This run uses the IHP SG13G2 PDK with a modified .lib file. The gates' delay, capacitance and power values were changed, so the results differ from those of the original IHP SG13G2. The other PDK files (.lef, .gds, wire RC) are unchanged.

**src/rtl/pdm_modulator_if.sv**
```systemverilog
// Sample producer handshake for pdm_modulator: signed PCM word plus valid/ready.
// The producer side drives pcm_data/pcm_valid; the modulator side returns pcm_ready.
interface pdm_modulator_if #(
  parameter int WIDTH = 16
);
  logic [WIDTH-1:0] pcm_data;
  logic             pcm_valid;
  logic             pcm_ready;

  modport master (
    output pcm_data,
    output pcm_valid,
    input  pcm_ready
  );

  modport slave (
    input  pcm_data,
    input  pcm_valid,
    output pcm_ready
  );
endinterface

```
**src/rtl/pdm_modulator.sv**
```systemverilog
// pdm_modulator: signed PCM to 1-bit PDM via a second-order sigma-delta loop
// with saturating integrators. A one-word buffer decouples the producer; en_pcm
// moves the buffered word into the loop input, en_pdm advances the loop by one bit.
// Optional feature macro: LINEAR_INTERP_EN (linear interpolation of the loop input
// across each sample period instead of zero-order hold).
module pdm_modulator #(
  parameter int WIDTH      = 16,
  parameter int RATIO_LOG2 = 6,
  parameter int ACC_W      = 20
) (
  input  logic                clk,
  input  logic                reset,
  input  logic                en_pdm,
  input  logic                en_pcm,
  pdm_modulator_if.slave      pcm,
  output logic                pdm_out,
  output logic                underrun
);

  localparam int SUM_W = ACC_W + 2;

  // Integrator clamp limits: symmetric, +/-(2^(ACC_W-1)-1)
  localparam logic signed [SUM_W-1:0] SAT_MAX = {3'b000, {(ACC_W-1){1'b1}}};
  localparam logic signed [SUM_W-1:0] SAT_MIN = -SAT_MAX;

  // Feedback magnitude 2^(WIDTH-1), sign chosen by the previous output bit
  localparam logic signed [SUM_W-1:0] FB_POS =
    {{(SUM_W-WIDTH){1'b0}}, 1'b1, {(WIDTH-1){1'b0}}};
  localparam logic signed [SUM_W-1:0] FB_NEG = -FB_POS;

  function automatic logic signed [ACC_W-1:0] sat(input logic signed [SUM_W-1:0] v);
    if (v > SAT_MAX) begin
      return SAT_MAX[ACC_W-1:0];
    end else if (v < SAT_MIN) begin
      return SAT_MIN[ACC_W-1:0];
    end else begin
      return v[ACC_W-1:0];
    end
  endfunction

  logic signed [ACC_W-1:0] i1_q, i1_d;
  logic signed [ACC_W-1:0] i2_q, i2_d;
  logic                    pdm_q, pdm_d;
  logic signed [WIDTH-1:0] cur_q, cur_d;
  logic        [WIDTH-1:0] buf_q, buf_d;
  logic                    buf_full_q, buf_full_d;
  logic                    underrun_q, underrun_d;

  logic                    xfer;
  logic signed [WIDTH-1:0] new_sample;
  logic signed [WIDTH-1:0] x;
  logic signed [SUM_W-1:0] fb;
  logic signed [SUM_W-1:0] sum1;
  logic signed [SUM_W-1:0] sum2;
  logic signed [ACC_W-1:0] i1n;
  logic signed [ACC_W-1:0] i2n;

  assign pcm.pcm_ready = ~buf_full_q;
  assign pdm_out       = pdm_q;
  assign underrun      = underrun_q;

  // Sample selection and buffer next state
  always_comb begin
    xfer       = pcm.pcm_valid & ~buf_full_q;
    new_sample = cur_q;
    buf_d      = buf_q;
    buf_full_d = buf_full_q;
    underrun_d = 1'b0;
    if (en_pcm) begin
      if (buf_full_q) begin
        new_sample = $signed(buf_q);
        buf_full_d = 1'b0;
      end else if (xfer) begin
        // Bypass: word goes straight into the loop, buffer stays empty
        new_sample = $signed(pcm.pcm_data);
      end else begin
        underrun_d = 1'b1;
      end
    end else if (xfer) begin
      buf_d      = pcm.pcm_data;
      buf_full_d = 1'b1;
    end
    cur_d = en_pcm ? new_sample : cur_q;
  end

`ifdef LINEAR_INTERP_EN
  // cur_q always holds the latest taken sample, so it doubles as the interpolation target
  logic signed [WIDTH+RATIO_LOG2-1:0] xa_q, xa_d;
  logic signed [WIDTH:0]              step_q, step_d;

  // Interpolator: restart from the old target on en_pcm, otherwise ramp one step per PDM bit
  always_comb begin
    xa_d   = xa_q;
    step_d = step_q;
    if (en_pcm) begin
      xa_d   = $signed({cur_q, {RATIO_LOG2{1'b0}}});
      step_d = $signed({new_sample[WIDTH-1], new_sample}) - $signed({cur_q[WIDTH-1], cur_q});
    end else if (en_pdm) begin
      xa_d = xa_q + $signed({{(RATIO_LOG2-1){step_q[WIDTH]}}, step_q});
    end
    x = $signed(xa_q[WIDTH+RATIO_LOG2-1:RATIO_LOG2]);
  end

  // Interpolator state
  always_ff @(posedge clk or posedge reset) begin
    if (reset) begin
      xa_q   <= '0;
      step_q <= '0;
    end else begin
      xa_q   <= xa_d;
      step_q <= step_d;
    end
  end
`else
  // Zero-order hold: loop input is the current sample
  always_comb begin
    x = cur_q;
  end
`endif

  // Sigma-delta loop step using the pre-update output bit as feedback
  always_comb begin
    fb    = pdm_q ? FB_POS : FB_NEG;
    sum1  = SUM_W'(i1_q) + SUM_W'(x) - fb;
    i1n   = sat(sum1);
    sum2  = SUM_W'(i2_q) + SUM_W'(i1n) - fb;
    i2n   = sat(sum2);
    i1_d  = en_pdm ? i1n : i1_q;
    i2_d  = en_pdm ? i2n : i2_q;
    pdm_d = en_pdm ? ~i2n[ACC_W-1] : pdm_q;
  end

  // Loop, sample and buffer registers
  always_ff @(posedge clk or posedge reset) begin
    if (reset) begin
      i1_q       <= '0;
      i2_q       <= '0;
      pdm_q      <= 1'b0;
      cur_q      <= '0;
      buf_q      <= '0;
      buf_full_q <= 1'b0;
      underrun_q <= 1'b0;
    end else begin
      i1_q       <= i1_d;
      i2_q       <= i2_d;
      pdm_q      <= pdm_d;
      cur_q      <= cur_d;
      buf_q      <= buf_d;
      buf_full_q <= buf_full_d;
      underrun_q <= underrun_d;
    end
  end

endmodule

```
**src/flat_wrapper.sv**
```systemverilog
// flat-port wrapper written by rule: the top's interface ports become plain ports
module pdm_modulator_flat 
#(
  parameter int WIDTH      = 16,
  parameter int RATIO_LOG2 = 6,
  parameter int ACC_W      = 20
)
  (clk, reset, en_pdm, en_pcm, pdm_out, underrun, pcm_pcm_data, pcm_pcm_valid, pcm_pcm_ready);
  pdm_modulator_if #(.WIDTH(WIDTH)) pcm_i ();
  input  logic clk;
  input  logic reset;
  input  logic en_pdm;
  input  logic en_pcm;
  output logic pdm_out;
  output logic underrun;
  input wire logic [$bits(pcm_i.pcm_data)-1:0] pcm_pcm_data;
  input wire logic [$bits(pcm_i.pcm_valid)-1:0] pcm_pcm_valid;
  output wire logic [$bits(pcm_i.pcm_ready)-1:0] pcm_pcm_ready;
  assign pcm_i.pcm_data = pcm_pcm_data;
  assign pcm_i.pcm_valid = pcm_pcm_valid;
  assign pcm_pcm_ready = pcm_i.pcm_ready;
  pdm_modulator #(.WIDTH(WIDTH), .RATIO_LOG2(RATIO_LOG2), .ACC_W(ACC_W)) u_core (.clk(clk), .reset(reset), .en_pdm(en_pdm), .en_pcm(en_pcm), .pcm(pcm_i), .pdm_out(pdm_out), .underrun(underrun));
endmodule
```
**config.mk**
```make
export PLATFORM = ihp-sg13g2
export DESIGN_NAME = pdm_modulator_flat
export DESIGN_NICKNAME = d
export VERILOG_FILES = /design/src/rtl/pdm_modulator_if.sv /design/src/rtl/pdm_modulator.sv /design/src/flat_wrapper.sv
export SDC_FILE = /design/constraint.sdc
export NUM_CORES = 1
export LEC_CHECK = 0
export BUFFER_PORTS_ARGS = -buffer_cell sg13g2_buf_2
export CAP_MARGIN = 15
export CORE_UTILIZATION = 35
export DETAILED_ROUTE_END_ITERATION = 16
export LIB_FILES = /design/modified/sg13g2_stdcell_typ_1p20V_25C.lib
export PLACE_DENSITY = 0.5
export SYNTH_ARGS = -nofsm -noshare
export SYNTH_HDL_FRONTEND = slang
export SYNTH_SLANG_ARGS = --single-unit
```
**constraint.sdc**
```tcl
create_clock -name clk -period 5 [get_ports clk]
set_clock_uncertainty 0.15 [all_clocks]
set_input_delay 0.75 -clock clk [delete_from_list [all_inputs] [get_ports clk]]
set_output_delay 0.75 -clock clk [all_outputs]
set_load 0.02 [all_outputs]
```
**ihp-sg13g2_excerpts/config.mk**
```make
# Excerpt of ihp-sg13g2/config.mk
# The design's config.mk overrides what is set with ?=.
export DONT_USE_CELLS += \
sg13g2_lgcp_1 \
sg13g2_sighold \
sg13g2_slgcp_1 \
sg13g2_dfrbp_2
export CORE_MARGIN ?= 17.5
export PLACE_DENSITY ?= 0.65
export MIN_ROUTING_LAYER    ?= Metal2
export MAX_ROUTING_LAYER    ?= Metal5
```
**ihp-sg13g2_excerpts/tech.lef**
```lef
# Excerpt of ihp-sg13g2/lef/sg13g2_tech.lef
LAYER Metal1
  TYPE ROUTING ;
  DIRECTION HORIZONTAL ;
  PITCH 0.42 ;
  WIDTH 0.16 ;
END Metal1
LAYER Metal2
  TYPE ROUTING ;
  DIRECTION VERTICAL ;
  PITCH 0.48 ;
  WIDTH 0.20 ;
END Metal2
LAYER Metal3
  TYPE ROUTING ;
  DIRECTION HORIZONTAL ;
  PITCH 0.42 ;
  WIDTH 0.20 ;
END Metal3
LAYER Metal4
  TYPE ROUTING ;
  DIRECTION VERTICAL ;
  PITCH 0.48 ;
  WIDTH 0.20 ;
END Metal4
LAYER Metal5
  TYPE ROUTING ;
  DIRECTION HORIZONTAL ;
  PITCH 0.42 ;
  WIDTH 0.20 ;
END Metal5
# Excerpt of ihp-sg13g2/lef/sg13g2_stdcell.lef
SITE CoreSite
  CLASS CORE ;
  SIZE 0.48 BY 3.78 ;
END CoreSite
```
**ihp-sg13g2_excerpts/setRC.tcl**
```tcl
# Excerpt of ihp-sg13g2/setRC.tcl
# kohm/um and pF/um, for estimates until the routed wires are extracted.
set_layer_rc -layer Metal2 -resistance 2.53519E-03 -capacitance 1.69121E-04
set_layer_rc -layer Metal3 -resistance 1.54329E-03 -capacitance 1.82832E-04
set_layer_rc -layer Metal4 -resistance 6.31424E-04 -capacitance 1.66454E-04
set_layer_rc -layer Metal5 -resistance 6.84051E-04 -capacitance 8.57431E-05
set_wire_rc -signal -resistance 2.07259E-03 -capacitance 1.73072E-04
set_wire_rc -clock -resistance 2.48603E-03 -capacitance 1.44812E-04
```
**ihp-sg13g2_excerpts/modified/cells.lib**
```liberty
/* modified .lib: these are not the original PDK's values */
/* Excerpt of the modified library that the flow read. It holds, for a selection of cell families,
   the type with the most total area after synthesis (run 1). Some cells of the worst setup path
   after synthesis (run 1) are included. Delay tables are given for some arcs of that path, cut to
   the rows and columns near its slews and loads. The other tables are samples, cut to their first
   index points. Other cells, attributes and tables are omitted. */
/* /design/modified/sg13g2_stdcell_typ_1p20V_25C.lib (modified) */
library (sg13g2_stdcell_typ_1p20V_25C) {
  delay_model : table_lookup;
  capacitive_load_unit (1,pf);
  leakage_power_unit : "1pW";
  time_unit : "1ns";
  voltage_unit : "1V";
  nom_voltage : 1.2;
  power_lut_template (POWER_7x7ds1) {
    variable_1 : input_transition_time;
    variable_2 : total_output_net_capacitance;
  }
  lu_table_template (TIMING_DELAY_7x7ds1) {
    variable_1 : input_net_transition;
    variable_2 : total_output_net_capacitance;
  }
  power_lut_template (passive_POWER_7x1ds1) {
    variable_1 : input_transition_time;
  }
  cell (sg13g2_a21oi_1) {
    area : 9.072;
    cell_leakage_power : 106.464;
    pin (Y) {
      direction : "output";
      function : "!((A1*A2)+B1)";
    }
    pin (A1) {
      direction : "input";
      capacitance : 0.00304406;
      rise_capacitance : 0.00301578;
      fall_capacitance : 0.00307234;
    }
    pin (A2) {
      direction : "input";
      capacitance : 0.00307998;
      rise_capacitance : 0.00312678;
      fall_capacitance : 0.00303319;
    }
    pin (B1) {
      direction : "input";
      capacitance : 0.00290707;
      rise_capacitance : 0.00297829;
      fall_capacitance : 0.00283587;
    }
  }
  cell (sg13g2_a21oi_2) {
    area : 14.5152;
    pin (Y) {
      direction : "output";
      function : "!((A1*A2)+B1)";
      timing () {
        related_pin : "A1";
        timing_sense : negative_unate;
        timing_type : combinational;
        cell_fall (TIMING_DELAY_7x7ds1) {
          index_1 ("0.0186, 0.0966, 0.174");
          index_2 ("0.001, 0.0468, 0.078");
          values ( \
            "0.0378992, 0.14031, 0.207716", \
            "0.0669101, 0.184443, 0.252333", \
            "0.0846986, 0.223113, 0.294912" \
          );
        }
      }
    }
    pin (A1) {
      direction : "input";
      capacitance : 0.00587117;
      rise_capacitance : 0.00581569;
      fall_capacitance : 0.00592664;
    }
    pin (A2) {
      direction : "input";
      capacitance : 0.00614108;
      rise_capacitance : 0.00623307;
      fall_capacitance : 0.00604909;
    }
    pin (B1) {
      direction : "input";
      capacitance : 0.00569651;
      rise_capacitance : 0.00583947;
      fall_capacitance : 0.00555355;
    }
  }
  cell (sg13g2_and2_1) {
    area : 9.072;
    cell_leakage_power : 154.123;
    pin (X) {
      direction : "output";
      function : "(A*B)";
      timing () {
        related_pin : "A";
        timing_sense : positive_unate;
        timing_type : combinational;
        cell_rise (TIMING_DELAY_7x7ds1) {
          index_1 ("0.0186, 0.0966");
          index_2 ("0.001, 0.0234");
          values ( \
            "0.0570158, 0.116171", \
            "0.084699, 0.144691" \
          );
        }
      }
    }
    pin (A) {
      direction : "input";
      capacitance : 0.0019832;
      rise_capacitance : 0.00198461;
      fall_capacitance : 0.00198178;
    }
    pin (B) {
      direction : "input";
      capacitance : 0.00197817;
      rise_capacitance : 0.00201981;
      fall_capacitance : 0.00193654;
    }
  }
  cell (sg13g2_buf_1) {
    area : 7.2576;
    cell_leakage_power : 132.38;
    pin (X) {
      direction : "output";
      function : "A";
    }
    pin (A) {
      direction : "input";
      capacitance : 0.00181071;
      rise_capacitance : 0.00183418;
      fall_capacitance : 0.00178724;
    }
  }
  cell (sg13g2_buf_8) {
    area : 23.5872;
    pin (X) {
      direction : "output";
      function : "A";
      timing () {
        related_pin : "A";
        timing_sense : positive_unate;
        timing_type : combinational;
        cell_fall (TIMING_DELAY_7x7ds1) {
          index_1 ("0.0186, 0.0966");
          index_2 ("0.001, 0.1872");
          values ( \
            "0.0888875, 0.181303", \
            "0.141279, 0.235401" \
          );
        }
      }
    }
    pin (A) {
      direction : "input";
      capacitance : 0.00685262;
      rise_capacitance : 0.00696708;
      fall_capacitance : 0.00673818;
    }
  }
  cell (sg13g2_dfrbpq_1) {
    area : 48.9888;
    cell_leakage_power : 1005.72;
    pin (Q) {
      direction : "output";
      function : "IQ";
      timing () {
        related_pin : "CLK";
        timing_sense : non_unate;
        timing_type : rising_edge;
        cell_fall (TIMING_DELAY_7x7ds1) {
          index_1 ("0.0186, 0.0966");
          index_2 ("0.001, 0.0234");
          values ( \
            "0.168171, 0.227939", \
            "0.209164, 0.26907" \
          );
        }
      }
    }
    pin (CLK) {
      direction : "input";
      capacitance : 0.00243732;
      rise_capacitance : 0.00261303;
      fall_capacitance : 0.00223232;
      internal_power () {
        rise_power (passive_POWER_7x1ds1) {
          index_1 ("0.0186, 0.0966");
          values ( \
            "0.013919, 0.0134322" \
          );
        }
      }
    }
    pin (D) {
      direction : "input";
      capacitance : 0.00124927;
      rise_capacitance : 0.00124039;
      fall_capacitance : 0.00125815;
    }
    pin (RESET_B) {
      direction : "input";
      capacitance : 0.00447626;
      rise_capacitance : 0.004485;
      fall_capacitance : 0.00446897;
    }
    ff (IQ,IQN) {
      clear : "RESET_B'";
      clocked_on : "CLK";
      next_state : "D";
    }
  }
  cell (sg13g2_inv_1) {
    area : 5.4432;
    cell_leakage_power : 82.5342;
    pin (Y) {
      direction : "output";
      function : "!(A)";
      timing () {
        related_pin : "A";
        timing_sense : negative_unate;
        timing_type : combinational;
        cell_rise (TIMING_DELAY_7x7ds1) {
          index_1 ("0.0186, 0.0966, 0.174");
          index_2 ("0.001, 0.0234, 0.039");
          values ( \
            "0.0269398, 0.111215, 0.167859", \
            "0.0521818, 0.166866, 0.225768", \
            "0.0647917, 0.210949, 0.27672" \
          );
        }
      }
    }
    pin (A) {
      direction : "input";
      capacitance : 0.00318287;
      rise_capacitance : 0.00324031;
      fall_capacitance : 0.00312544;
    }
  }
  cell (sg13g2_mux2_1) {
    area : 18.144;
    cell_leakage_power : 315.314;
    pin (X) {
      direction : "output";
      function : "(!S*A0)+(S*A1)";
      timing () {
        related_pin : "A1";
        timing_sense : positive_unate;
        timing_type : combinational;
        cell_fall (TIMING_DELAY_7x7ds1) {
          index_1 ("0.0186, 0.0966");
          index_2 ("0.001, 0.0234");
          values ( \
            "0.115422, 0.204404", \
            "0.153123, 0.24328" \
          );
        }
      }
    }
    pin (A0) {
      direction : "input";
      capacitance : 0.00319763;
      rise_capacitance : 0.00324646;
      fall_capacitance : 0.00314879;
    }
    pin (A1) {
      direction : "input";
      capacitance : 0.0033173;
      rise_capacitance : 0.00336594;
      fall_capacitance : 0.00326867;
    }
    pin (S) {
      direction : "input";
      capacitance : 0.00580786;
      rise_capacitance : 0.00586108;
      fall_capacitance : 0.00575463;
    }
  }
  cell (sg13g2_nand2_1) {
    area : 7.2576;
    cell_leakage_power : 82.0581;
    pin (Y) {
      direction : "output";
      function : "!(A*B)";
      timing () {
        related_pin : "A";
        timing_sense : negative_unate;
        timing_type : combinational;
        cell_rise (TIMING_DELAY_7x7ds1) {
          index_1 ("0.0186, 0.0966");
          index_2 ("0.001, 0.0234, 0.039");
          values ( \
            "0.025217, 0.0964149, 0.144407", \
            "0.0485132, 0.143759, 0.193463" \
          );
        }
      }
    }
    pin (A) {
      direction : "input";
      capacitance : 0.00259734;
      rise_capacitance : 0.00263488;
      fall_capacitance : 0.0025598;
    }
    pin (B) {
      direction : "input";
      capacitance : 0.00268031;
      rise_capacitance : 0.00278643;
      fall_capacitance : 0.00257418;
    }
  }
  cell (sg13g2_nor2_1) {
    area : 7.2576;
    cell_leakage_power : 141.799;
    pin (Y) {
      direction : "output";
      function : "!(A+B)";
      internal_power () {
        related_pin : "B";
        rise_power (POWER_7x7ds1) {
          index_1 ("0.0186, 0.0966, 0.174");
          index_2 ("0.001, 0.0234");
          values ( \
            "0.00276967, 0.00328771", \
            "0.00266624, 0.00297364", \
            "0.0028573, 0.00294622" \
          );
        }
      }
    }
    pin (A) {
      direction : "input";
      capacitance : 0.00261498;
      rise_capacitance : 0.00259047;
      fall_capacitance : 0.00263949;
    }
    pin (B) {
      direction : "input";
      capacitance : 0.00251039;
      rise_capacitance : 0.00257378;
      fall_capacitance : 0.00244699;
    }
  }
  cell (sg13g2_nor4_2) {
    area : 21.7728;
    pin (Y) {
      direction : "output";
      function : "!(A+B+C+D)";
      timing () {
        related_pin : "C";
        timing_sense : negative_unate;
        timing_type : combinational;
        cell_rise (TIMING_DELAY_7x7ds1) {
          index_1 ("0.0186, 0.0966");
          index_2 ("0.001, 0.0468");
          values ( \
            "0.135405, 0.542429", \
            "0.170444, 0.581091" \
          );
        }
      }
    }
    pin (A) {
      direction : "input";
      capacitance : 0.00495264;
      rise_capacitance : 0.00489542;
      fall_capacitance : 0.00500984;
    }
    pin (B) {
      direction : "input";
      capacitance : 0.00491676;
      rise_capacitance : 0.00490184;
      fall_capacitance : 0.00493167;
    }
    pin (C) {
      direction : "input";
      capacitance : 0.00487797;
      rise_capacitance : 0.00490213;
      fall_capacitance : 0.00485381;
    }
    pin (D) {
      direction : "input";
      capacitance : 0.00475921;
      rise_capacitance : 0.00491806;
      fall_capacitance : 0.00460036;
    }
  }
  cell (sg13g2_o21ai_1) {
    area : 9.072;
    cell_leakage_power : 139.304;
    pin (Y) {
      direction : "output";
      function : "!((A1+A2)*B1)";
      timing () {
        related_pin : "A1";
        timing_sense : negative_unate;
        timing_type : combinational;
        cell_rise (TIMING_DELAY_7x7ds1) {
          index_1 ("0.0186, 0.0966, 0.174");
          index_2 ("0.001, 0.0234");
          values ( \
            "0.0675099, 0.225863", \
            "0.0963018, 0.258592", \
            "0.115023, 0.286603" \
          );
        }
      }
      internal_power () {
        related_pin : "B1";
        rise_power (POWER_7x7ds1) {
          index_1 ("0.0186, 0.0966");
          index_2 ("0.001, 0.0234, 0.039");
          values ( \
            "0.0022785, 0.00296946, 0.0029592", \
            "0.00207216, 0.00265191, 0.00270434" \
          );
        }
      }
    }
    pin (A1) {
      direction : "input";
      capacitance : 0.00360756;
      rise_capacitance : 0.00370667;
      fall_capacitance : 0.00350844;
    }
    pin (A2) {
      direction : "input";
      capacitance : 0.00357444;
      rise_capacitance : 0.00377447;
      fall_capacitance : 0.00337442;
    }
    pin (B1) {
      direction : "input";
      capacitance : 0.0034343;
      rise_capacitance : 0.00353059;
      fall_capacitance : 0.00333801;
    }
  }
  cell (sg13g2_or2_1) {
    area : 9.072;
    cell_leakage_power : 172.343;
    pin (X) {
      direction : "output";
      function : "(A+B)";
      timing () {
        related_pin : "A";
        timing_sense : positive_unate;
        timing_type : combinational;
        cell_rise (TIMING_DELAY_7x7ds1) {
          index_1 ("0.0186, 0.0966");
          index_2 ("0.001, 0.0234, 0.039");
          values ( \
            "0.0631307, 0.137022, 0.185667", \
            "0.104754, 0.179231, 0.227936" \
          );
        }
      }
    }
    pin (A) {
      direction : "input";
      capacitance : 0.00229594;
      rise_capacitance : 0.00228715;
      fall_capacitance : 0.00230472;
    }
    pin (B) {
      direction : "input";
      capacitance : 0.00213632;
      rise_capacitance : 0.00218453;
      fall_capacitance : 0.0020881;
    }
  }
  cell (sg13g2_xnor2_1) {
    area : 14.5152;
    cell_leakage_power : 235.668;
    pin (Y) {
      direction : "output";
      function : "!(A^B)";
      timing () {
        related_pin : "A";
        timing_sense : non_unate;
        timing_type : combinational;
        cell_rise (TIMING_DELAY_7x7ds1) {
          index_1 ("0.0186, 0.0966");
          index_2 ("0.001, 0.0234, 0.039");
          values ( \
            "0.0587478, 0.201328, 0.298455", \
            "0.0884928, 0.23607, 0.333589" \
          );
        }
      }
    }
    pin (A) {
      direction : "input";
      capacitance : 0.00590288;
      rise_capacitance : 0.00593773;
      fall_capacitance : 0.00586803;
    }
    pin (B) {
      direction : "input";
      capacitance : 0.00534273;
      rise_capacitance : 0.00536509;
      fall_capacitance : 0.00532036;
    }
  }
}
```
# results with the modified .lib
Use of the excerpt's cells after synthesis (run 1)
{"lib_cell": "dfrbpq_1", "count": 75, "total_area_um2": 3674.2}
{"lib_cell": "nor2_1", "count": 126, "total_area_um2": 914.5}
{"lib_cell": "o21ai_1", "count": 95, "total_area_um2": 861.8}
{"lib_cell": "a21oi_1", "count": 86, "total_area_um2": 780.2}
{"lib_cell": "mux2_1", "count": 39, "total_area_um2": 707.6}
{"lib_cell": "nand2_1", "count": 94, "total_area_um2": 682.2}
{"lib_cell": "xnor2_1", "count": 40, "total_area_um2": 580.6}
{"lib_cell": "buf_1", "count": 63, "total_area_um2": 457.2}
{"lib_cell": "and2_1", "count": 50, "total_area_um2": 453.6}
{"lib_cell": "buf_8", "count": 12, "total_area_um2": 283.0}
{"lib_cell": "inv_1", "count": 44, "total_area_um2": 239.5}
{"lib_cell": "or2_1", "count": 23, "total_area_um2": 208.7}
{"lib_cell": "nor4_2", "count": 8, "total_area_um2": 174.2}
{"lib_cell": "a21oi_2", "count": 5, "total_area_um2": 72.6}
{"lib_cell": "types not in the excerpt (22)", "count": 404, "total_area_um2": 4659.2}
{"lib_cell": "all cells", "count": 1164, "total_area_um2": 14749.1}

Slew, load and delay along the worst setup path after synthesis (run 1)
No wires, ideal clock.
{"block": "synth_path_start", "path_type": "register -> register", "launch_clock_arrival_ns": 0.0000}
{"lib_cell": "dfrbpq_1", "pins": "CLK to Q", "edge_in_out": "rise to fall", "in_slew_ns": 0.0000, "fanout": 1, "load_pF": 0.0067, "cell_delay_ns": 0.1737}
{"lib_cell": "buf_8", "pins": "A to X", "edge_in_out": "fall to fall", "in_slew_ns": 0.0337, "fanout": 5, "load_pF": 0.0199, "cell_delay_ns": 0.1084}
{"lib_cell": "nor2_2", "pins": "A to Y", "edge_in_out": "fall to rise", "in_slew_ns": 0.0332, "fanout": 5, "load_pF": 0.0142, "cell_delay_ns": 0.1244}
{"lib_cell": "a221oi_1", "pins": "A1 to Y", "edge_in_out": "rise to fall", "in_slew_ns": 0.1151, "fanout": 4, "load_pF": 0.0128, "cell_delay_ns": 0.1585}
{"lib_cell": "nor4_2", "pins": "D to Y", "edge_in_out": "fall to rise", "in_slew_ns": 0.1369, "fanout": 5, "load_pF": 0.0127, "cell_delay_ns": 0.2492}
{"lib_cell": "nor3_1", "pins": "B to Y", "edge_in_out": "rise to fall", "in_slew_ns": 0.2629, "fanout": 1, "load_pF": 0.0028, "cell_delay_ns": 0.1363}
{"lib_cell": "buf_4", "pins": "A to X", "edge_in_out": "fall to fall", "in_slew_ns": 0.0945, "fanout": 9, "load_pF": 0.0313, "cell_delay_ns": 0.1694}
{"lib_cell": "nor4_2", "pins": "A to Y", "edge_in_out": "fall to rise", "in_slew_ns": 0.0571, "fanout": 1, "load_pF": 0.0025, "cell_delay_ns": 0.1969}
{"lib_cell": "nor4_1", "pins": "A to Y", "edge_in_out": "rise to fall", "in_slew_ns": 0.1338, "fanout": 1, "load_pF": 0.0067, "cell_delay_ns": 0.1387}
{"lib_cell": "buf_8", "pins": "A to X", "edge_in_out": "fall to fall", "in_slew_ns": 0.0930, "fanout": 8, "load_pF": 0.0259, "cell_delay_ns": 0.1515}
{"lib_cell": "nor4_2", "pins": "B to Y", "edge_in_out": "fall to rise", "in_slew_ns": 0.0391, "fanout": 6, "load_pF": 0.0206, "cell_delay_ns": 0.3416}
{"lib_cell": "a22oi_1", "pins": "A2 to Y", "edge_in_out": "rise to fall", "in_slew_ns": 0.3518, "fanout": 1, "load_pF": 0.0028, "cell_delay_ns": 0.1502}
{"lib_cell": "(+10 left out)"}
{"lib_cell": "buf_4", "pins": "A to X", "edge_in_out": "fall to fall", "in_slew_ns": 0.0704, "fanout": 5, "load_pF": 0.0164, "cell_delay_ns": 0.1383}
{"lib_cell": "o21ai_1", "pins": "A1 to Y", "edge_in_out": "fall to rise", "in_slew_ns": 0.0413, "fanout": 1, "load_pF": 0.0031, "cell_delay_ns": 0.0908}
{"lib_cell": "buf_4", "pins": "A to X", "edge_in_out": "rise to rise", "in_slew_ns": 0.0768, "fanout": 8, "load_pF": 0.0214, "cell_delay_ns": 0.1676}
{"lib_cell": "and2_1", "pins": "A to X", "edge_in_out": "rise to rise", "in_slew_ns": 0.0573, "fanout": 1, "load_pF": 0.0070, "cell_delay_ns": 0.0866}
{"lib_cell": "buf_8", "pins": "A to X", "edge_in_out": "rise to rise", "in_slew_ns": 0.0369, "fanout": 8, "load_pF": 0.0313, "cell_delay_ns": 0.1081}
{"lib_cell": "mux2_1", "pins": "S to X", "edge_in_out": "rise to fall", "in_slew_ns": 0.0420, "fanout": 1, "load_pF": 0.0033, "cell_delay_ns": 0.1848}
{"lib_cell": "mux2_1", "pins": "A1 to X", "edge_in_out": "fall to fall", "in_slew_ns": 0.0444, "fanout": 1, "load_pF": 0.0048, "cell_delay_ns": 0.1433}
{"lib_cell": "nor4_2", "pins": "C to Y", "edge_in_out": "fall to rise", "in_slew_ns": 0.0488, "fanout": 1, "load_pF": 0.0058, "cell_delay_ns": 0.1919}
{"lib_cell": "a21oi_2", "pins": "A1 to Y", "edge_in_out": "rise to fall", "in_slew_ns": 0.1727, "fanout": 2, "load_pF": 0.0096, "cell_delay_ns": 0.1103}
{"lib_cell": "buf_8", "pins": "A to X", "edge_in_out": "fall to fall", "in_slew_ns": 0.0762, "fanout": 10, "load_pF": 0.0275, "cell_delay_ns": 0.1409}
{"lib_cell": "and2_1", "pins": "A to X", "edge_in_out": "fall to fall", "in_slew_ns": 0.0391, "fanout": 1, "load_pF": 0.0030, "cell_delay_ns": 0.0604}
{"lib_cell": "a221oi_1", "pins": "B2 to Y", "edge_in_out": "fall to rise", "in_slew_ns": 0.0187, "fanout": 1, "load_pF": 0.0012, "cell_delay_ns": 0.1150}
{"block": "synth_capture", "arrival_ns": 4.8848, "required_time_ns": 4.6987, "path_slack_ns": -0.1861}

# results with the modified .lib
==> results of run 1 <==
state kept, by name, indices dropped and copies added, names as in the netlist:
| register | count |
|---|---|
| u_core.i2_q | 20 |
| u_core.buf_full_q | 1 |
| u_core.underrun | 1 |
| u_core.buf_q | 16 |
| u_core.cur_q | 16 |
| u_core.pdm_out | 1 |
| u_core.i1_q | 20 |
cell families (layout without fill, tap and decap cells):
group / count (synthesis) / count (layout) / share of synthesized area
buffers and inverters: 167 / 584 / 0.102
XOR/XNOR: 60 / 60 / 0.0590
AND/OR/NAND/NOR: 502 / 502 / 0.311
multiplexers: 40 / 40 / 0.0493
flip-flops: 75 / 75 / 0.249
AO/OA/AOI/OAI: 320 / 320 / 0.230
placed cells by master (no fill, tap or decap), types with 7 or more instances in the layout:
| cell | n |
|---|---|
| nand2b_1 | 22 |
| xor2_1 | 20 |
| nor4_1 | 10 |
| and4_1 | 7 |
| nand2_1 | 87 |
| or3_1 | 15 |
| nor3_2 | 13 |
| nor4_2 | 15 |
| a22oi_1 | 53 |
| nand3_1 | 43 |
| and3_1 | 13 |
| mux2_1 | 38 |
| a21o_1 | 41 |
| or4_1 | 9 |
| xnor2_1 | 40 |
| buf_8 | 13 |
| buf_16 | 16 |
| buf_2 | 68 |
| nor2_2 | 13 |
| buf_4 | 7 |
| or2_1 | 22 |
| nor3_1 | 22 |
| nand3b_1 | 10 |
| inv_1 | 44 |
| nor2_1 | 117 |
| nor2b_1 | 9 |
| nand4_1 | 12 |
| a221oi_1 | 37 |
| a21oi_1 | 79 |
| buf_1 | 435 |
| o21ai_1 | 95 |
| nand2_2 | 8 |
| dfrbpq_1 | 69 |
| and2_1 | 50 |
| a21oi_2 | 12 |
through the flow:
stage / util / cells
final: 0.454 / 1581
after global routing: 0.454 / 1581
after CTS: 0.445 / 1552
after detailed placement: 0.412 / 1495
after global placement: 0.412 / 1495
after floorplan: - / 1164
Yosys cell counts, types with 4 or more instances:
cell      number  area [µm²]
or3_1         16         203
a21o_1        44         559
nor3_2         5        81.6
or2_1         23         209
nand3_1       43         390
mux2_1        39         708
a21oi_1       86         780
o21ai_1       95         862
nor4_1        17         185
nand2_1       94         682
buf_8         12         283
or4_1          9         131
nand4_1       12         131
and3_1        15         191
nand2b_1      22         200
buf_2         31         281
a22oi_1       53         575
a21oi_2        5        72.6
nor2_2         4        43.5
and2_1        50         454
nor2b_1       10        90.7
a221oi_1      37         537
and4_1         7         102
buf_4         16         232
nor3_1        30         272
xnor2_1       40         581
inv_1         44         240
nor2_1       126         914
nand3b_1      10         127
buf_1         63         457
nor4_2         8         174
xor2_1        20         290
dfrbpq_1      75        3670
layer usage:
layer,part of all wire,up-vias
Metal4,0.036,0
Metal2,0.51,4369
Metal3,0.45,191
Metal5,0,-
Metal1,-,4975
final cells by class:
cell class / count / area (µm²) / area share
Clock buffer: 22 / 822 / 0.0440
Multi-Input combinational cell: 922 / 9820 / 0.526
Sequential cell: 75 / 3690 / 0.197
Inverter: 45 / 247 / 0.0132
Timing Repair Buffer: 517 / 4090 / 0.219
worst max-delay path by stage:
stage | start | to | depth (start not counted)
2_1_floorplan | u_core.i1_q[1] | u_core.i2_q[0] | 33
3_3_place_gp | u_core.cur_q[2] | u_core.i2_q[18] | 27
3_5_place_dp | u_core.cur_q[2] | u_core.i2_q[12] | 27
4_1_cts | u_core.cur_q[1] | u_core.i2_q[0] | 28
5_1_grt | u_core.i1_q[9] | u_core.i2_q[0] | 26
6_report | u_core.cur_q[2] | u_core.i2_q[0] | 29
repair_timing:
action / in CTS / in global routing
setup endpoints to repair: 21 / 21
pin swaps: 40 / 42
setup buffers: 38 / 29
gates resized for setup: 51 / 38
==> flow_summary.ini, run 1 <==
[outcome]
outcome = complete, but fails checks
violations = max-fanout violations, negative setup slack

[min_path]
holdPathStages = 1
hold_path.startpoint = u_core.buf_q[11]
min_path_type = flop to flop
holdPathEnd = u_core.buf_q[11]

[worst_setup_path]
crit_fanout = 7
crit_buf_inv = 8
critical_path_class = flop to flop
arrival_ps = 5220
r2r-end = u_core.i2_q[0]
cpPeakStageDelay_ps = 260
cp_data_required_time_ps = 5060
r2r_start = u_core.cur_q[2]
cp-end-kind = flop
worstRegToRegCells = 29
startpoint_type = flop
r2r_slack_ps = -160
critical_path.slowest_cell = or3_2
cp_top_family = simple AND/OR/NAND/NOR gates

[sta]
drv_slew = 0
setup_viol = 19
period_share = 1.03
max_slew.worst_pin.slew_ps = 394
setup_ws_ps = -155
tns_ps = -2070
slew_headroom = 0.843
rsz0062_at_grt = yes
hold_violations = 0
fin_hold_ws_ps = 211
fin_crit_ps = 5160
drv_fanout = 1
fmax_mhz = 194

[logic_synthesis]
synth.distinct_cells = 36
synth_flop_cell = dfrbpq_1
syn_avg_cell_area_um2 = 12.7
synth_cells = 1164
synth-warning-count = 1
synth_seq_cells = 75
syn-num-nets = 1185
synth.cell_area_mm2 = 0.0148
seq_area_frac_synth = 0.249

[run]
maxCapViolCount = 0

[grt]
grt_usage = 0.0884
use_metal2 = 0.215
grt_max_degree = 17
overflow = 0
antenna_found_initial = 0
grtUsagemetal4 = 0.00227
first_global_vias = 9498
busiest_layer = Metal2
grt_pass1_wl_um = 60200
use_metal3 = 0.144

[clocking]
clock_sinks = 75
cts_buffer_depth = 2
ctsHtreeMaxLevel = 4
path_clk_slew_ps = 40
clock_latency_ps = 400
cts-root-buf = buf_8
holdBufCountCts = 0
cts_tree = built
cts_buffers = 17

[floorplanning]
start_util = 0.359
io_pins = 24
coreArea_mm2 = 0.0411
dieHeight_um = 240
tapCellCount = 0
die_width_um = 240
die-area_mm2 = 0.0577
fp-row-count = 53

[finish]
final_area_mm2 = 0.0187
final_nets = 1599
drive_above_1_share = 0.115
num-fill-cells = 2636
n_antenna_cell = 0
areaGrowthSynthToFinish_pct = 26.5

[detailed_routing]
ant_nets = 0
dr_wl_metal3_um = 17100
drt_iter0_drc = 416
wl_um = 38000
drc = 0
vias = 9535
metal2Wirelength_um = 19500
drtPass1Iterations = 5
wl_per_cell_um = 24.0
wl_metal4_um = 1370
vias_per_cell = 6.03

[place]
gp_congestion = 0.483
port_buffers = 23
place_ws_ps = -490
post_dp_cell_area_mm2 = 0.0169
hpwl_um = 30700
Power of run 1 is not shown: default switching activity piles up to over one toggle a cycle in this logic, so the estimate is an artifact.
==> inputs of run 2 (changes only) <==
--- a/config.mk
+++ b/config.mk
@@ -5,12 +5,13 @@
 export SDC_FILE = /design/constraint.sdc
 export NUM_CORES = 1
 export LEC_CHECK = 0
-export BUFFER_PORTS_ARGS = -buffer_cell sg13g2_buf_2
+export ABC_AREA = 1
+export BUFFER_PORTS_ARGS = -buffer_cell sg13g2_buf_1
 export CAP_MARGIN = 15
-export CORE_UTILIZATION = 35
+export CORE_UTILIZATION = 40
 export DETAILED_ROUTE_END_ITERATION = 16
 export LIB_FILES = /design/modified/sg13g2_stdcell_typ_1p20V_25C.lib
-export PLACE_DENSITY = 0.5
+export PLACE_DENSITY = 0.57
 export SYNTH_ARGS = -nofsm -noshare
 export SYNTH_HDL_FRONTEND = slang
 export SYNTH_SLANG_ARGS = --single-unit
# results with the modified .lib
==> flow_summary.ini, run 2 <==
[sta]
slew_headroom = 0.825
fmax_mhz = 180
period_share = 1.11
rsz0062_at_grt = yes
fin_crit_ps = 5560
max_slew.worst_pin.slew_ps = 438
drv_fanout = 1
hold_violations = 0
setup_viol = 21
drv_slew = 0
setup_ws_ps = -557

[logic_synthesis]
yosysMostFrequentCell = nand2_1
synth_area_leaders = dfrbpq_1, nand2_1, nand2_2
synth.distinct_cells = 29
syn-num-nets = 801
syn_avg_cell_area_um2 = 12.7
synth_flop_cell = dfrbpq_1
synth-warning-count = 1
synth_top_area_frac = 0.370
synth_top_area_cell = dfrbpq_1
synthTopCellsByCount = nand2_1, inv_1, dfrbpq_1
synth_seq_cells = 75
synth.cell_area_mm2 = 0.00994
synth_cells = 780
seq_area_frac_synth = 0.370

[floorplanning]
io_pins = 24
tapCellCount = 0
die_width_um = 193
start_util = 0.408
coreArea_mm2 = 0.0243
fp-row-count = 41
die-area_mm2 = 0.0371
dieHeight_um = 193

[worst_setup_path]
cp_top_family = simple AND/OR/NAND/NOR gates
worstRegToRegCells = 48
crit_fanout = 8
r2r_start = u_core.cur_q[0]
r2r_slack_ps = -560
critical_path_class = flop to flop
arrival_ps = 5670
cp_data_required_time_ps = 5120
crit_buf_inv = 9
critical_path.slowest_cell = nor4_2
startpoint_type = flop
cpPeakStageDelay_ps = 240
cp-end-kind = flop
r2r-end = u_core.i2_q[0]
cpMostUsedCell = nand2_2

[detailed_routing]
drtPass1Iterations = 4
metal2Wirelength_um = 11700
drt_iter0_drc = 214
vias = 5686
drc = 0
wl_metal4_um = 696
wl_um = 19900
wl_per_cell_um = 18.7
vias_per_cell = 5.35
ant_nets = 0
dr_wl_metal3_um = 7520

[place]
hpwl_um = 15400
place_ws_ps = -493
port_buffers = 23
gp_congestion = 0.495

[finish]
areaGrowthSynthToFinish_pct = 29.8
final_nets = 1081
final_common_cell = buf_1
top_regs = u_core.i1_q: 20 flops, u_core.i2_q: 20 flops
mostFrequentLayoutCells = buf_1, nand2_1, inv_1
drive_above_1_share = 0.156
n_antenna_cell = 0

[clocking]
path_clk_slew_ps = 40
ctsHtreeMaxLevel = 4
cts-root-buf = buf_8
cts_buffers = 17
clock_latency_ps = 400
cts_buffer_depth = 2
cts_tree = built
holdBufCountCts = 0
clock_sinks = 75

[min_path]
holdPathEnd = u_core.buf_q[15]
hold_path.startpoint = u_core.buf_q[15]
min_path_type = flop to flop
holdPathStages = 2

[grt]
grt_usage = 0.0759
antenna_found_initial = 0
first_global_vias = 5725
grt_max_degree = 17
overflow = 0
grt_pass1_wl_um = 33300

[run]
maxCapViolCount = 0

[outcome]
outcome = complete, but fails checks
violations = max-fanout violations, negative setup slack
## run 2: layout make-up
| cell class | instances | area (µm²) |
|---|---|---|
| multi-input cells | 581 | 5650 |
| clock buffers | 22 | 822 |
| inverters | 96 | 539 |
| flip-flops and latches | 75 | 3680 |
| fillers | 1469 | 11400 |
| repair buffers | 289 | 2210 |
## run 2: worst min-delay path, stage by stage, from the launching register on
cell      delay (ps)
dfrbpq_1         200
nand2_1           50
o21ai_1           40
## run 2: worst max path at each step
| stage | from | end | slack, ps | cells after the start |
|---|---|---|---|---|
| global route | u_core.cur_q[0] | u_core.i2_q[6] | -1210 | 54 |
| global placement | u_core.i1_q[1] | u_core.i2_q[12] | -300 | 56 |
| floorplan | u_core.cur_q[0] | u_core.i2_q[8] | 50 | 62 |
| CTS | u_core.cur_q[1] | u_core.i2_q[12] | -360 | 59 |
| detailed placement | u_core.i1_q[1] | u_core.i2_q[13] | -490 | 59 |
| finish | u_core.cur_q[0] | u_core.i2_q[0] | -560 | 48 |
## run 2: timing repair
action / CTS / global route
setup buffers: 49 / 15
pin swaps: 28 / 31
endpoints found under the setup margin: 21 / 21
endpoints found under the hold margin: 0 / 0
resized for setup: 41 / 27
## run 2: cells by family (layout without fill, tap and decap cells)
family,count (synthesis),count (layout),synth area share
multiplexers,5,5,0.00913
XOR/XNOR,46,46,0.0672
buffers and inverters,124,407,0.0842
flip-flops,75,75,0.370
AO/OA/AOI/OAI,147,147,0.148
AND/OR/NAND/NOR,383,383,0.321
## run 2: stage by stage
stage / area [µm²] / cells / setup TNS, ps / hold slack (ps) / util
floorplan: 9940 / 780 / 0 / 140 / -
global placement: 11300 / 978 / -5740 / 151 / 0.464
detailed placement: 11300 / 978 / -9510 / 156 / 0.464
CTS: 12700 / 1048 / -6700 / 170 / 0.521
global route: 12900 / 1063 / -24520 / 192 / 0.530
finish: 12900 / 1063 / -10570 / 166 / 0.530
## run 2: routing by layer
metal | share of wire | track usage
Metal5 | 0 | 0
Metal4 | 0.035 | 0.00204
Metal3 | 0.38 | 0.107
Metal2 | 0.59 | 0.206
Power of run 2 is left out for the same reason.
==> inputs of run 3 (changes only) <==
--- a/config.mk
+++ b/config.mk
@@ -8,10 +8,12 @@
 export ABC_AREA = 1
 export BUFFER_PORTS_ARGS = -buffer_cell sg13g2_buf_1
 export CAP_MARGIN = 15
+export CELL_PAD_IN_SITES_DETAIL_PLACEMENT = 0
+export CELL_PAD_IN_SITES_GLOBAL_PLACEMENT = 1
 export CORE_UTILIZATION = 40
 export DETAILED_ROUTE_END_ITERATION = 16
 export LIB_FILES = /design/modified/sg13g2_stdcell_typ_1p20V_25C.lib
-export PLACE_DENSITY = 0.57
+export PLACE_DENSITY = 0.72
 export SYNTH_ARGS = -nofsm -noshare
 export SYNTH_HDL_FRONTEND = slang
 export SYNTH_SLANG_ARGS = --single-unit
# results with the modified .lib
==> flow_summary.ini, run 3 (synthesis results as in run 2) <==
[outcome]
outcome = complete, but fails checks
violations = max-fanout violations, negative setup slack

[min_path]
hold_path.startpoint = u_core.buf_q[7]
holdPathStages = 2
min_path_type = flop to flop
holdPathEnd = u_core.buf_q[7]

[detailed_routing]
wl_um = 19500
drtPass1Iterations = 5
vias = 5590
drc = 0
ant_nets = 0
vias_per_cell = 5.26
drt_iter0_drc = 238
wl_per_cell_um = 18.3

[sta]
rsz0062_at_grt = yes
setup_ws_ps = -505
drv_slew = 0
slew_headroom = 0.872
period_share = 1.10
hold_violations = 0
max_slew.worst_pin.slew_ps = 321
drv_fanout = 1
fmax_mhz = 182
setup_viol = 21
fin_crit_ps = 5500
fin_hold_ws_ps = 166

[floorplanning]
dieHeight_um = 193
io_pins = 24
coreArea_mm2 = 0.0243
start_util = 0.408
tapCellCount = 0
die-area_mm2 = 0.0371
fp-row-count = 41
die_width_um = 193

[place]
post_dp_cell_area_mm2 = 0.0114
port_buffers = 23
hpwl_um = 15100
place_ws_ps = -509
gp_congestion = 0.500

[clocking]
cts_buffers = 17
path_clk_slew_ps = 40
holdBufCountCts = 0
cts-root-buf = buf_8
clock_latency_ps = 400
cts_buffer_depth = 2
clock_sinks = 75
ctsHtreeMaxLevel = 4
cts_tree = built

[worst_setup_path]
r2r_start = u_core.i1_q[0]
cpPeakStageDelay_ps = 210
cp_data_required_time_ps = 5110
startpoint_type = flop
crit_fanout = 8
r2r-end = u_core.i2_q[15]
critical_path_class = flop to flop
cpMostUsedCell = nand2_2
arrival_ps = 5620
r2r_slack_ps = -500
critical_path.slowest_cell = dfrbpq_2
worstRegToRegCells = 55
cp-end-kind = flop

[grt]
antenna_found_initial = 0
grt_usage = 0.0749
grt_max_degree = 17
first_global_vias = 5765
overflow = 0
grt_pass1_wl_um = 33000

[finish]
top_regs = u_core.i1_q: 20 flops, u_core.i2_q: 20 flops
n_antenna_cell = 0
drive_above_1_share = 0.148
final_nets = 1080
mostFrequentLayoutCells = buf_1, nand2_1, inv_1
post-route-util = 0.530
areaGrowthSynthToFinish_pct = 29.7
final_common_cell = buf_1
final_area_mm2 = 0.0129

[run]
maxCapViolCount = 0
==> run 3: cell types whose count changed in the layout (fill, tap and decap cells not counted), moves of 2 or more <==
cell / previous run / this run
dfrbpq_2: 2 / 6
buf_4: 7 / 5
nand2_2: 80 / 73
buf_8: 6 / 10
buf_2: 7 / 4
nand2_1: 126 / 133
dfrbpq_1: 73 / 69
==> run 3: worst max-delay path by stage <==
stage	depth (start not counted)	end	startpoint
global placement	54	u_core.i2_q[3]	u_core.i1_q[2]
finish	55	u_core.i2_q[15]	u_core.i1_q[0]
detailed placement	57	u_core.i2_q[5]	u_core.i1_q[1]
global route	57	u_core.i2_q[7]	u_core.i1_q[0]
CTS	56	u_core.i2_q[2]	u_core.cur_q[1]
floorplan	62	u_core.i2_q[8]	u_core.cur_q[0]
==> run 3: stage by stage <==
| step | instances | setup TNS, ps |
|---|---|---|
| after CTS | 1050 | -7560 |
| after global placement | 995 | -5760 |
| final | 1062 | -9810 |
| after global routing | 1062 | -20180 |
| after detailed placement | 995 | -9790 |
| after floorplan | 780 | 0 |
==> run 3: metal layers <==
layer	share of wire	routed length, µm	vias to the layer above	track usage
Metal4	0.029	566	0	0
Metal5	0	0	-	0
Metal1	-	-	3085	-
Metal3	0.39	7590	114	0.111
Metal2	0.58	11300	2391	0.198
==> run 3: layout make-up <==
| class | instances | area, µm² |
|---|---|---|
| multi-input combinational | 581 | 5600 |
| fill | 1477 | 11400 |
| inverter | 96 | 537 |
| sequential | 75 | 3690 |
| clock buffer | 22 | 822 |
| timing repair buffer | 288 | 2240 |
==> run 3: repair_timing <==
| action | CTS | global route |
|---|---|---|
| resized for setup | 46 | 18 |
| pin swaps | 41 | 33 |
| setup buffers | 33 | 12 |
| setup endpoints to repair | 21 | 21 |
==> run 3: worst max-delay path, delay by kind of cell (launching register included) <==
kind,cells,cell delay (ps)
AND/OR/NAND/NOR,36,2720
AO/OA/AOI/OAI,12,1430
buffers and inverters,5,580
XOR/XNOR,2,260
flip-flops,1,210
Power of run 3 is left out for the same reason.
